===== src/rtl/s2p_rx.sv =====
// s2p_rx: synchronized serial-to-parallel receiver with a valid/ready output.
// Ports: clk, rst (sync, active-high); s_clk/s_clrn/sin/s_en serial pins;
//   PData/valid/ready word handoff; frame_err pulse; overrun sticky flag.
// Optional: define S2P_OVERRUN_EN to build overrun tracking (else tied 0).
module s2p_rx #(
    parameter int DATA_BITS       = 32,
    parameter int DATA_COUNT_BITS = 5,
    parameter int DIR             = 0,
    parameter int SYNC_STAGES     = 2
) (
    input  logic                 clk,
    input  logic                 rst,
    input  logic                 s_clk,
    input  logic                 s_clrn,
    input  logic                 sin,
    input  logic                 s_en,
    output logic [DATA_BITS-1:0] PData,
    output logic                 valid,
    input  logic                 ready,
    output logic                 frame_err,
    output logic                 overrun
);

    localparam logic [1:0] IDLE     = 2'd0;
    localparam logic [1:0] RECV     = 2'd1;
    localparam logic [1:0] WAIT_END = 2'd2;

    localparam logic [DATA_COUNT_BITS:0] LAST_BIT =
        (DATA_COUNT_BITS+1)'(DATA_BITS-1);

    // Synchronizer lane order {s_clrn, s_en, sin, s_clk}; idle pin levels.
    localparam logic [3:0] SYNC_RST = 4'b1100;

    logic [3:0]               sync_q [SYNC_STAGES];
    logic                     clk_s, sin_s, en_s, clrn_s;
    logic                     clk_d;
    logic                     rise;
    logic                     load;
    logic [1:0]               state;
    logic [DATA_COUNT_BITS:0] bit_cnt;
    logic [DATA_BITS-1:0]     shift_reg;
    logic [DATA_BITS-1:0]     shift_nxt;

    always_ff @(posedge clk) begin
        if (rst) begin
            for (int i = 0; i < SYNC_STAGES; i++)
                sync_q[i] <= SYNC_RST;
            clk_d <= 1'b0;
        end else begin
            sync_q[0] <= {s_clrn, s_en, sin, s_clk};
            for (int i = 1; i < SYNC_STAGES; i++)
                sync_q[i] <= sync_q[i-1];
            clk_d <= clk_s;
        end
    end

    assign {clrn_s, en_s, sin_s, clk_s} = sync_q[SYNC_STAGES-1];

    // A clear in the same cycle swallows the rise.
    assign rise = clk_s & ~clk_d & clrn_s;

    assign shift_nxt = (DIR == 0)
        ? {shift_reg[DATA_BITS-2:0], sin_s}
        : {sin_s, shift_reg[DATA_BITS-1:1]};

    assign load = (state == RECV) && rise && (bit_cnt == LAST_BIT);

    always_ff @(posedge clk) begin
        if (rst) begin
            state     <= IDLE;
            bit_cnt   <= '0;
            shift_reg <= '0;
            frame_err <= 1'b0;
        end else begin
            frame_err <= 1'b0;
            case (state)
                IDLE: begin
                    if (!en_s) begin
                        state     <= RECV;
                        bit_cnt   <= '0;
                        shift_reg <= '0;
                    end
                end
                RECV: begin
                    if (rise && bit_cnt == LAST_BIT) begin
                        // Final bit wins over a same-cycle s_en release.
                        state     <= en_s ? IDLE : WAIT_END;
                        shift_reg <= shift_nxt;
                        bit_cnt   <= bit_cnt + 1'b1;
                    end else if (en_s) begin
                        state     <= IDLE;
                        frame_err <= 1'b1;
                        bit_cnt   <= '0;
                        shift_reg <= '0;
                    end else if (rise) begin
                        shift_reg <= shift_nxt;
                        bit_cnt   <= bit_cnt + 1'b1;
                    end
                end
                WAIT_END: begin
                    // Trailing s_clk toggles are ignored here.
                    if (en_s)
                        state <= IDLE;
                end
                default: state <= IDLE;
            endcase
            if (!clrn_s) begin
                bit_cnt   <= '0;
                shift_reg <= '0;
            end
        end
    end

    always_ff @(posedge clk) begin
        if (rst) begin
            PData <= '0;
            valid <= 1'b0;
        end else if (load) begin
            PData <= shift_nxt;
            valid <= 1'b1;
        end else if (valid && ready) begin
            valid <= 1'b0;
        end
    end

`ifdef S2P_OVERRUN_EN
    always_ff @(posedge clk) begin
        if (rst)
            overrun <= 1'b0;
        else if (valid && ready)
            overrun <= 1'b0;
        else if (load && valid)
            overrun <= 1'b1;
    end
`else
    assign overrun = 1'b0;
`endif

endmodule


===== config.mk =====
export PLATFORM = asap7
export DESIGN_NAME = s2p_rx
export DESIGN_NICKNAME = d
export VERILOG_FILES = /design/src/rtl/s2p_rx.sv
export SDC_FILE = /design/constraint.sdc
export NUM_CORES = 1
export LEC_CHECK = 0
export ABC_AREA = 0
export BUFFER_PORTS_ARGS = -buffer_cell BUFx2_ASAP7_75t_R
export CAP_MARGIN = 20
export CORE_ASPECT_RATIO = 0.9
export CORE_UTILIZATION = 50
export CORNER = WC
export DETAILED_ROUTE_END_ITERATION = 10
export GPL_TIMING_DRIVEN = 0
export HOLD_SLACK_MARGIN = 2.0
export PLACE_DENSITY_LB_ADDON = 0.2
export SETUP_SLACK_MARGIN = 5.0
export SLEW_MARGIN = 20
export SYNTH_ARGS = -nofsm -noshare
export SYNTH_HDL_FRONTEND = slang
export SYNTH_SLANG_ARGS = --single-unit

===== constraint.sdc =====
# times in ps, capacitances in fF
create_clock -name clk -period 1365 [get_ports clk]
set_input_delay 204.75 -clock clk [delete_from_list [all_inputs] [get_ports clk]]
set_output_delay 204.75 -clock clk [all_outputs]
set_load 1 [all_outputs]

Word-level counts from Yosys, hierarchy flattened:

Memories as Yosys holds them, arrays and structs flattened.
Cells that the tools add are included.

* $add $sub $neg: 1
* eq/ne operators: 5
* muxes and demuxes: 23
* bitwise gates (word level): 7
* reduce and logical (&&, ||, !) cells: 10

Operators with widths (number)
* $mux 31: 4
* $pmux 31 s2: 1
* $mux 6: 4
* $pmux 6 s2: 1
* $mux 2: 4
* $mux 4: 2
* $add 6x1->6 const B: 1
* $eq 6x5->1 const B: 1
* $mux 1: 6
* $pmux 2 s3: 1
* $logic_and 1x1->1: 4
* $ne 4x3->1 const B: 1
* $reduce_bool 2->1: 2
* $not 1->1: 3
* $reduce_and 3->1: 1
* $reduce_or 3->1: 1
* $and 1x1->1: 2
* $eq 2x1->1 const B: 1
* $eq 2x2->1 const B: 1
* $logic_not 2->1: 1
* $ne 2x2->1 const B: 1
* $or 1x1->1: 2
* $reduce_or 2->1: 1

* bits in registers: 74
* memory bits (writable): 8
* output and inout bits: 35
* word-level logic and storage cells: 54
* memories: 1

Memories
* sync_q: depth 2, bits a word 4, rd ports 2, clocked after Yosys merged registers in 0, write ports 2, RTL line 34 `logic [3:0] sync_q [SYNC_STAGES];`

Logic depth before layout (Yosys ltp):

Gate-level depths: netlist of run 1.

* depth in word-level cells: 7
* gate-level depth with buffers: 8
* depth with buffers taken out: 5

Worst setup path before layout of run 1:

OpenSTA, ideal clock, no wires.

* path type: input-to-reg
* start: in rst
* end: reg shift_reg[20]
* arrival: 509.2 ps
* setup slack: 826.0 ps
* cell stages on the path: 7
* path buffers: 4
* cells stage by stage: BUFx2 -> OR2x2 -> OR2x2 -> BUFx2 -> BUFx2 -> BUFx2 -> OAI22x1

* longest elaborated chain between the ends: 1

Ends and longest elaborated chain
* start: declaration: RTL line 12 `input logic rst,`
* $reduce_or 2->1 (no line)
* end signal: assignment: RTL line 88 `shift_reg <= shift_nxt;`
* end signal: assignment: RTL line 96 `shift_reg <= shift_nxt;`
* end: declaration: RTL line 41 `logic [DATA_BITS-1:0] shift_reg;`

No other way between the ends.
A chain may end at the register's enable or synchronous reset.

Worst setup path in the final report of run 1:

* start: reg bit_cnt[0]
* end: reg PData[15]

* longest elaborated chain between the ends: 2

Ends and longest elaborated chain
* start: declaration: RTL line 40 `logic [DATA_COUNT_BITS:0] bit_cnt;`
* start signal: assignment: RTL line 89 `bit_cnt <= bit_cnt + 1'b1;`
* start signal: assignment: RTL line 97 `bit_cnt <= bit_cnt + 1'b1;`
* $eq 6x5->1: RTL line 66 `assign load = (state == RECV) && rise && (bit_cnt == LAST_BIT);`
* $logic_and 1x1->1: RTL line 66
* end signal: assignment: RTL line 119 `PData <= shift_nxt;`
* end: declaration: RTL line 17 `output logic [DATA_BITS-1:0] PData,`

No other way between the ends.

==> reports/metrics.yaml, run 1 <==
sta:
  clock.fmax_ghz: 1.90
  clock_skew_ps: 10.5
  hold_viol: 0
  finalSetupViolCount: 0
  rsz0062_at_grt: "false"
  max-slew-margin-rel_pct: 65.8
  period_needed_ps: 527
  slew_violations: 0
  hold_ws_ps: 66.6
  fin_crit_sh_pct: 38.6
  worst_pin_slew_ps: 109
  finalSetupTns_ps: 0
cts:
  cts_setup_buffers: 0
  cts.sinks: 82
  cts.clk_slew.worst_paths_ps: 57
  cts_inserted_buffers: 9
  clockBufferDepth: 2
  cts-resized-gates: 0
  clk_latency_ps: 99
  htree_num_levels: 3
  cts_tree: "done"
  hold_buffers: 0
  cts-root-buf: "BUFx2"
floorplanning:
  die_w_um: 12.5
  core_um2: 95.7
  fp-row-count: 34
  start_util_pct: 51.8
  die_h_um: 11.4
  fp.dieArea_um2: 143
  ios: 42
power_and_ir_drop:
  clockPowerShare_pct: 33.5
  vdd_drop_max_mv: 0.685
  combPwrFrac_pct: 4.6
  intPower_w: 0.0000693
  p_sw_w: 0.0000208
  switching_share_pct: 22.9
  p_leak_nw: 885
  power.density_mw_per_mm2: 1630
  seqPwrFrac_pct: 61.9
worst_setup_path:
  crit_path_end_kind: "register"
  critPathLaunchType: "register"
  criticalPathCategory: "reg -> reg"
  critPathRequiredTime_ps: 1445
  worst-path-max-fanout: 10
  crit_start: "bit_cnt[0]"
  r2r_start: "bit_cnt[0]"
  worstPathArrival_ps: 607
worst_hold_path:
  holdCritStartpoint: "sync_q[0][3]"
  hold_class: "reg -> reg"
route:
  drtIter0Drc: 91
  top_layer_used: "M5"
  wl_per_cell_um: 1.43
  m2Wirelength_um: 292
  wl_m4_um: 41
  dr.pass1.iters: 2
  vias: 2720
  vias_per_cell: 5.93
  routed-wl-m3_um: 295
  ant_nets: 0
  drc: 0
  finalWirelength_um: 657
global_routing:
  grt_max_degree: 14
  grt-ovfl-total: 0
  grt_pass1_vias: 2621
  grt_use_total_pct: 6.00
  grt_pass1_wl_um: 1120
yosys:
  synthCells: 336
  synthDistinctLibCells: 24
  synth-main-ff-cell: "DFFHQNx1"
  yosysWarnings: 1
  yosys-top-cells-area: "DFFHQNx1 48%, OA211x2 9.4%, BUFx6f 8.8%, OAI22x1 8.5%, NAND2x1 6.5%"
  synth_compound_area_share_pct: 20.3
  synth_common_cells: "82 x DFFHQNx1, 46 x INVx1, 40 x OA211x2"
  yosys_register_bits: 82
  syn-cell-area_um2: 49.6
  synth.largest_area_cell: "DFFHQNx1"
  yosys.area_share.simple_pct: 12.2
  synthArstFlopShare_pct: 0
  synth_top_area_share_pct: 48.2
  synth_most_common_cell: "DFFHQNx1"
  ys_seq_area_share_pct: 48.2
  syn_avg_cell_area_um2: 0.148
  synth-adder-area-share_pct: 0
  synth.net_count: 343
  synth-xor-area-share_pct: 0.647
  synth_comb_area_leader: "compound AO/OA/AOI/OAI gates"
place:
  gp_congestion: 0.505
  placed_cells: 443
  dp_hpwl_um: 482
  port_buffers: 39
cells_and_area:
  largest_reg_flops: 32
  nNetsFinal: 393
  drive_gt1_share_pct: 44.0
  final_cells: 459
  num_antenna_cells: 0
  syn2layout_area_growth_pct: 12.7
outcome:
  run_status: "complete, no violations"
run:
  cap_violations: 0
## critical path, cell delays in order, from the launching register on
cell and delay [ps]:
DFFHQNx1 122, OR5x1 75, OR5x1 79, BUFx6f 36, NOR2x2 54, BUFx2 68, OA211x2 50, BUFx6f 23
## power groups by stage
| stage | Clock (W) | Combinational (W) | Sequential, W |
|---|---|---|---|
| finish | 0.0000305 | 0.00000418 | 0.0000563 |
| global route | 0.0000328 | 0.00000438 | 0.0000564 |
| CTS | 0.0000310 | 0.00000418 | 0.0000563 |
| detailed placement | 0 | 0.00000417 | 0.0000588 |
| floorplan | 0 | 0.00000355 | 0.0000587 |
| global placement | 0 | 0.00000416 | 0.0000588 |
## metrics by stage
stage	utilization, %	power [W]	area [um^2]	setup slack, ps
after global placement	56.9	0.0000629	54.4	802
after detailed placement	56.9	0.0000629	54.4	802
after CTS	58.4	0.0000915	55.9	837
final	58.4	0.0000910	55.9	838
after floorplan	-	0.0000623	49.6	826
after global routing	58.4	0.0000936	55.9	818
## kinds of logic (layout without fill, tap and decap cells)
kind of cell	after synthesis	after routing
flops	82	82
compound gates	80	80
simple gates	65	65
other cells	1	1
xor+xnor	2	2
buf+inv	106	161
## routing by layer
metal,up-vias,track usage (%)
M7,-,0
M6,0,0
M5,0,2.70
M4,34,2.62
M3,90,10.6
M2,1424,13.8
M1,1172,-
## placed cells by master (no fill, tap or decap)
master,count
AND2x2,3
OAI22x1,29
OR4x1,3
NOR2x2,1
TIELOx1,1
NOR3x1,2
BUFx2,74
XNOR2x2,2
AND2x4,1
INVx1,46
NOR2x1,5
BUFx10,2
NAND2x1,37
OR3x1,5
INVx3,2
AO21x1,1
BUFx6f,30
AND3x1,1
OA211x2,40
INVx5,1
DFFHQNx1,82
OAI21x1,5
OR5x1,2
BUFx12f,3
OR2x2,5
BUFx3,3
OA21x2,5
## final cells by class
class                      count  area (um^2)
fill                         476         39.8
multi-input combinational    147         16.4
sequential                    82         23.9
clock inverter                 3        0.248
timing repair buffer          39         2.84
buffer                        60         7.17
inverter                      46         2.01
tap                           68         1.98
clock buffer                  13         1.21
tie                            1       0.0437
## path summary, 6_finish.rpt
kind / slack, ps / cells after the start / end
min: 67 / 1 / sync_q[0][7]
max reg2reg: 838 / 7 / PData[15]
min reg2reg: 67 / 1 / sync_q[0][7]
max: 838 / 7 / PData[15]
Power figures use the tool's default switching activity.
==> run 2: changes to the inputs <==
==> constraint.sdc (replaced) <==
# times in ps, capacitances in fF
create_clock -name clk -period 536 [get_ports clk]
set_input_delay 80.4 -clock clk [delete_from_list [all_inputs] [get_ports clk]]
set_output_delay 80.4 -clock clk [all_outputs]
set_load 1 [all_outputs]
==> run 2 against run 1 <==
First-iteration DRC count up 11%. Sequential power rose to 2.5 times the previous value. Sequential cell count unchanged. Cell count up 1.5%. Global-route usage about the same. Setup slack worse by 810 ps. Non-clock buffer count up 7. Die area unchanged. Sequential share of layout area down 0.40 points. Total power rose to 2.5 times the previous value. Clock skew up 0.25 ps. Worst hold slack worse by 52 ps.
==> reports/metrics.yaml, run 2 (synthesis gave the netlist of run 1 again) <==
worst_setup_path:
  crit_start: "bit_cnt[0]"
  worst-path-max-fanout: 10  # unchanged
  crit_path_end_kind: "register"
  cp_slowest_cell: "DFFHQNx1"
  critPathLaunchType: "register"
  r2r_start: "bit_cnt[0]"
  criticalPathCategory: "reg -> reg"
  slowest_delay_ps: 116  # -6 ps
  critical_path.cell_chain: "OR5x1 > OR5x1 > BUFx6f > NOR2x2 > BUFx3 > OA211x2 > BUFx2"
  critPathRequiredTime_ps: 614  # -831 ps
  critPathMostFrequentCell: "OR5x1"
  worstPathArrival_ps: 589  # -18 ps
route:
  ant_nets: 0  # unchanged
  drtIter0Drc: 101  # +11%
  vias: 2741  # +0.77%
  finalWirelength_um: 661  # +0.61%
  vias_per_cell: 5.88  # -0.74%
  dr.pass1.iters: 2  # unchanged
  drc: 0  # unchanged
  wl_per_cell_um: 1.42  # -0.90%
sta:
  finalSetupTns_ps: 0  # unchanged
  worst_pin_slew_ps: 109  # +0.0890 ps
  finalSetupViolCount: 0  # unchanged
  period_needed_ps: 511  # -15.4 ps
  hold_viol: 0  # unchanged
  worst_slack_ps: 24.8  # -814 ps
  rsz0062_at_grt: "false"
  slew_violations: 0  # unchanged
  clock_skew_ps: 10.8  # +0.251 ps
  max-slew-margin-rel_pct: 65.8  # about the same
  fin_crit_sh_pct: 95.4  # +57 points
  hold_ws_ps: 14.4  # -52.2 ps
  clock.fmax_ghz: 1.96  # +3.0%
power_and_ir_drop:
  p_leak_nw: 894  # +1.0%
  switching_share_pct: 23.0  # +0.12 points
  vdd_drop_max_mv: 1.73  # +150%
  intPower_w: 0.000177  # +160%
  combPwrFrac_pct: 4.4  # -0.2 points
  clockPowerShare_pct: 33.6  # about the same
  seqPwrFrac_pct: 62.0  # about the same
  power.density_mw_per_mm2: 4090  # +150%
  power.total_w: 0.000231  # +150%
  p_sw_w: 0.0000531  # +150%
global_routing:
  grt_max_degree: 14  # unchanged
  grt_use_total_pct: 6.01  # +0.0099 points
  grt_pass1_wl_um: 1130  # +0.27%
  grt-ovfl-total: 0  # unchanged
  grt_pass1_vias: 2625  # +0.15%
cts:
  cts-root-buf: "BUFx2"
  cts.clk_slew.worst_paths_ps: 62  # +5 ps
  cts_inserted_buffers: 9  # unchanged
  htree_num_levels: 3  # unchanged
  cts.sinks: 82  # unchanged
  cts_tree: "done"
  clk_latency_ps: 99  # about the same
  clockBufferDepth: 2  # unchanged
floorplanning:
  die_h_um: 11.4  # unchanged
  ios: 42  # unchanged
  fp.dieArea_um2: 143  # unchanged
  fp-row-count: 34  # unchanged
  core_um2: 95.7  # unchanged
  die_w_um: 12.5  # unchanged
  start_util_pct: 51.8  # unchanged
cells_and_area:
  final_cell_mix: "82 x DFFHQNx1, 80 x BUFx2, 46 x INVx1"
  num_antenna_cells: 0  # unchanged
  final_common_cell: "DFFHQNx1"
  drive_gt1_share_pct: 45.0  # +0.99 points
  largest_reg_flops: 32  # unchanged
  syn2layout_area_growth_pct: 13.7
  nNetsFinal: 400  # +1.8%
place:
  gp_congestion: 0.505  # unchanged
  port_buffers: 39  # unchanged
  dp_hpwl_um: 482  # unchanged
  dp_slack_ps: 17.4  # -784 ps
worst_hold_path:
  hold_class: "in -> reg"
  holdCritStartpoint: "ready"
run:
  cap_violations: 0  # unchanged
outcome:
  run_status: "complete, no violations"
## run 2: cell count changes in the layout (fill, tap and decap cells not counted)
cell	before	now
BUFx2	74	80
BUFx3	3	4
## run 2: power by group through the flow
stage	logic, W	registers (W)	clock network [W]
finish	0.0000101	0.000143	0.0000775
global route	0.0000106	0.000143	0.0000834
CTS	0.00000983	0.000143	0.0000789
detailed placement	0.00000961	0.000149	0
global placement	0.00000958	0.000149	0
floorplan	0.00000815	0.000149	0
## run 2: routing by layer
layer / GRT usage [%] / wire (um)
M6: 0 / 0
M2: 13.8 / 292
M5: 2.70 / 29
M7: 0 / 0
M3: 10.7 / 297
M4: 2.60 / 41
## run 2: final cells by class
class / count / area [um^2]
Timing Repair Buffer: 46 / 3.35
Buffer: 60 / 7.19
Clock buffer: 13 / 1.21
Sequential cell: 82 / 23.9
Fill cell: 472 / 39.3
Clock inverter: 3 / 0.248
Inverter: 46 / 2.01
Tie cell: 1 / 0.0437
Multi-Input combinational cell: 147 / 16.4
Tap cell: 68 / 1.98
## run 2: final timing paths
path / to / slack [ps] / depth (start not counted)
setup / recovery: PData[1] / 25 / 7
hold / removal: valid / 14 / 3
setup reg to reg: PData[1] / 25 / 7
hold reg to reg: sync_q[0][7] / 67 / 1
## run 2: critical path: cells and delay by family (launching register included)
family	cells	cell delay (ps)
simple gates	3	206
buf+inv	3	123
flops	1	116
compound gates	1	45
## run 2: stage by stage
| stage | instance area [um^2] | cells | utilization [%] |
|---|---|---|---|
| after floorplan | 49.6 | 336 | - |
| after global placement | 54.4 | 443 | 56.9 |
| after detailed placement | 54.4 | 443 | 56.9 |
| after CTS | 56.0 | 461 | 58.5 |
| after global routing | 56.4 | 466 | 58.9 |
| final | 56.4 | 466 | 58.9 |
## run 2: what timing repair did
| item | CTS | global route |
|---|---|---|
| setup buffers | 0 | 2 |
| hold endpoints to repair | 2 | 5 |
| hold buffers | 2 | 3 |
| setup endpoints to repair | 0 | 28 |
| gates resized for setup | 0 | 1 |
==> run 3: changes to the inputs <==
--- a/config.mk
+++ b/config.mk
@@ -5,7 +5,7 @@
 export SDC_FILE = /design/constraint.sdc
 export NUM_CORES = 1
 export LEC_CHECK = 0
-export ABC_AREA = 0
+export ABC_AREA = 1
 export BUFFER_PORTS_ARGS = -buffer_cell BUFx2_ASAP7_75t_R
 export CAP_MARGIN = 20
 export CORE_ASPECT_RATIO = 0.9
==> run 3 against run 2 <==
Clock skew fell by 3.8 ps. Sequential share of layout area fell by 7.8 points. Utilization fell by 1.3 points. Via count is 30% higher. Cell count is 24% higher. Largest power group unchanged. Highest routed layer unchanged.
==> reports/metrics.yaml, run 3 <==
outcome:
  run_status: "complete, no violations"
cts:
  cts-root-buf: "BUFx4"
  cts_inserted_buffers: 9  # unchanged
  cts.clk_slew.worst_paths_ps: 37  # -25 ps
  cts.sinks: 82  # unchanged
  clockBufferDepth: 2  # unchanged
  hold_buffers: 0  # -2
  htree_num_levels: 3  # unchanged
  cts_setup_buffers: 0  # unchanged
  cts_tree: "done"
  clk_latency_ps: 95  # -4 ps
  cts-resized-gates: 0  # unchanged
sta:
  hold_ws_ps: 12.0  # -2.36 ps
  finalSetupTns_ps: 0  # unchanged
  worst_slack_ps: 136  # +111 ps
  clock.fmax_ghz: 2.50  # +28%
  rsz0062_at_grt: "false"
  hold_viol: 0  # unchanged
  period_needed_ps: 400  # -111 ps
  slew_violations: 0  # unchanged
  fin_crit_sh_pct: 74.6  # -21 points
  worst_pin_slew_ps: 112  # +2.09 ps
  max-slew-margin-rel_pct: 65.1  # -0.65 points
  clock_skew_ps: 6.97  # -3.80 ps
  finalSetupViolCount: 0  # unchanged
yosys:
  yosysWarnings: 1  # unchanged
  synthCells: 446  # +33%
  yosys_register_bits: 82  # unchanged
  syn_avg_cell_area_um2: 0.138  # -6.3%
  synth_most_common_cell: "DFFHQNx1"
  synthDistinctLibCells: 26  # +8.3%
  synthArstFlopShare_pct: 0  # unchanged
  synth-main-ff-cell: "DFFHQNx1"
  ys_seq_area_share_pct: 38.8  # -9.4 points
  yosys-top-cells-area: "DFFHQNx1 39%, AOI21x1 12%, NAND3x1 8.1%, NAND2x2 8.0%, OAI21x1 7.8%"
  synth.net_count: 453  # +32%
  synth_top_area_share_pct: 38.8  # -9.4 points
  synth.largest_area_cell: "DFFHQNx1"
  syn-cell-area_um2: 61.6  # +24%
  synth_common_cells: "82 x DFFHQNx1, 79 x INVx1, 66 x AOI21x1"
power_and_ir_drop:
  power.total_w: 0.000286  # +24%
  vdd_drop_max_mv: 1.33  # -24%
  power.density_mw_per_mm2: 4140  # +1.1%
  p_leak_nw: 842  # -5.9%
route:
  vias_per_cell: 6.19  # +5.2%
  ant_nets: 0  # unchanged
  drc: 0  # unchanged
  finalWirelength_um: 900  # +36%
  vias: 3572  # +30%
  wl_m4_um: 52  # +27%
  m2Wirelength_um: 361  # +24%
  wl_per_cell_um: 1.56  # +10%
  dr.pass1.iters: 3  # +1
  routed-wl-m3_um: 453  # +53%
  drtIter0Drc: 49  # -51%
run:
  cap_violations: 0  # unchanged
global_routing:
  grt_pass1_wl_um: 1560  # +39%
  grt_use_total_pct: 7.02  # +1.0 points
  grt-ovfl-total: 0  # unchanged
  grt_max_degree: 14  # unchanged
  grt_pass1_vias: 3556  # +35%
cells_and_area:
  nNetsFinal: 503  # +26%
  largest_reg_flops: 32  # unchanged
  drive_gt1_share_pct: 27.9  # -17 points
  final_common_cell: "DFFHQNx1"
  num_antenna_cells: 0  # unchanged
  final_cell_mix: "82 x DFFHQNx1, 79 x INVx1, 66 x AOI21x1"
  syn2layout_area_growth_pct: 12.0
place:
  port_buffers: 39  # unchanged
  gp_congestion: 0.498  # -1.4%
  dp_slack_ps: 143  # +125 ps
  dp_hpwl_um: 665  # +38%
worst_setup_path:
  critPathRequiredTime_ps: 607  # -7 ps
  critPathLaunchType: "register"
  worst-path-max-fanout: 10  # unchanged
  criticalPathCategory: "reg -> reg"
  worstPathArrival_ps: 471  # -118 ps
  crit_path_end_kind: "register"
floorplanning:
  core_um2: 120  # +25%
  fp-row-count: 38  # +12%
  die_w_um: 13.7  # +9.7%
  die_h_um: 12.5  # +9.5%
  ios: 42  # unchanged
  start_util_pct: 51.5  # -0.32 points
  fp.dieArea_um2: 172  # +20%
worst_hold_path:
  hold_class: "in -> reg"
run 3: cell types whose count changed after synthesis, moves of 4 or more:
cell,before,now
AOI21x1,0,66
OA211x2,40,0
OAI21x1,5,41
NAND2x2,0,34
INVx1,46,79
NAND3x1,0,31
AO21x1,1,30
NAND2x1,37,8
OAI22x1,29,0
BUFx6f,30,6
BUFx2,24,14
NOR2x1,5,13
BUFx3,3,7
run 3: stage by stage:
step / std cells / util, % / cell area (um^2)
floorplan: 446 / - / 61.6
global placement: 561 / 55.7 / 66.7
detailed placement: 561 / 55.7 / 66.7
CTS: 577 / 57.7 / 69.0
global route: 577 / 57.7 / 69.0
finish: 577 / 57.7 / 69.0
run 3: worst paths after layout:
path,depth (start not counted),startpoint,slack (ps),endpoint
worst max-delay path,7,bit_cnt[0],136,PData[24]
worst min-delay path,2,s_clk,12,sync_q[0][0]
worst max register to register,7,bit_cnt[0],136,PData[24]
worst min register to register,1,sync_q[0][3],68,sync_q[0][7]
run 3: cell families after synthesis:
logic type	share of synthesized area (%)
compound gates	25.3
buf+inv	11.6
flops	38.8
other cells	0.0710
simple gates	24.3
run 3: layout make-up:
cell class	count	area, um^2
sequential	82	23.9
clock inverter	1	0.0729
tap	76	2.22
buffer	32	3.50
multi-input combinational	249	30.6
inverter	82	3.63
clock buffer	15	2.25
tie	1	0.0437
timing repair buffer	39	2.84
fill	609	50.7
run 3: critical path, cell delays in order, from the launching register on:
cell and delay (ps):
DFFHQNx1 106, NOR2x2 49, NAND2x2 43, NOR3x2 36, NAND2x2 51, BUFx12f 48
NAND2x2 18, AOI21x1 18
run 3: where the power goes:
group | switching [W] | leakage, nW | internal (W) | total, W
clock network | 0.0000485 | 43.7 | 0.0000646 | 0.000113
logic | 0.0000151 | 584 | 0.00000766 | 0.0000234
registers | 0.00000221 | 214 | 0.000147 | 0.000149
run 3: per-layer routing:
layer | share of wire, % | global-route usage, % | vias up
M7 | 0 | 0 | -
M5 | 3.6 | 2.03 | 0
M6 | 0 | 0 | 0
M1 | - | - | 1507
M3 | 50 | 14.4 | 107
M2 | 40 | 14.8 | 1923
M4 | 5.8 | 3.11 | 35
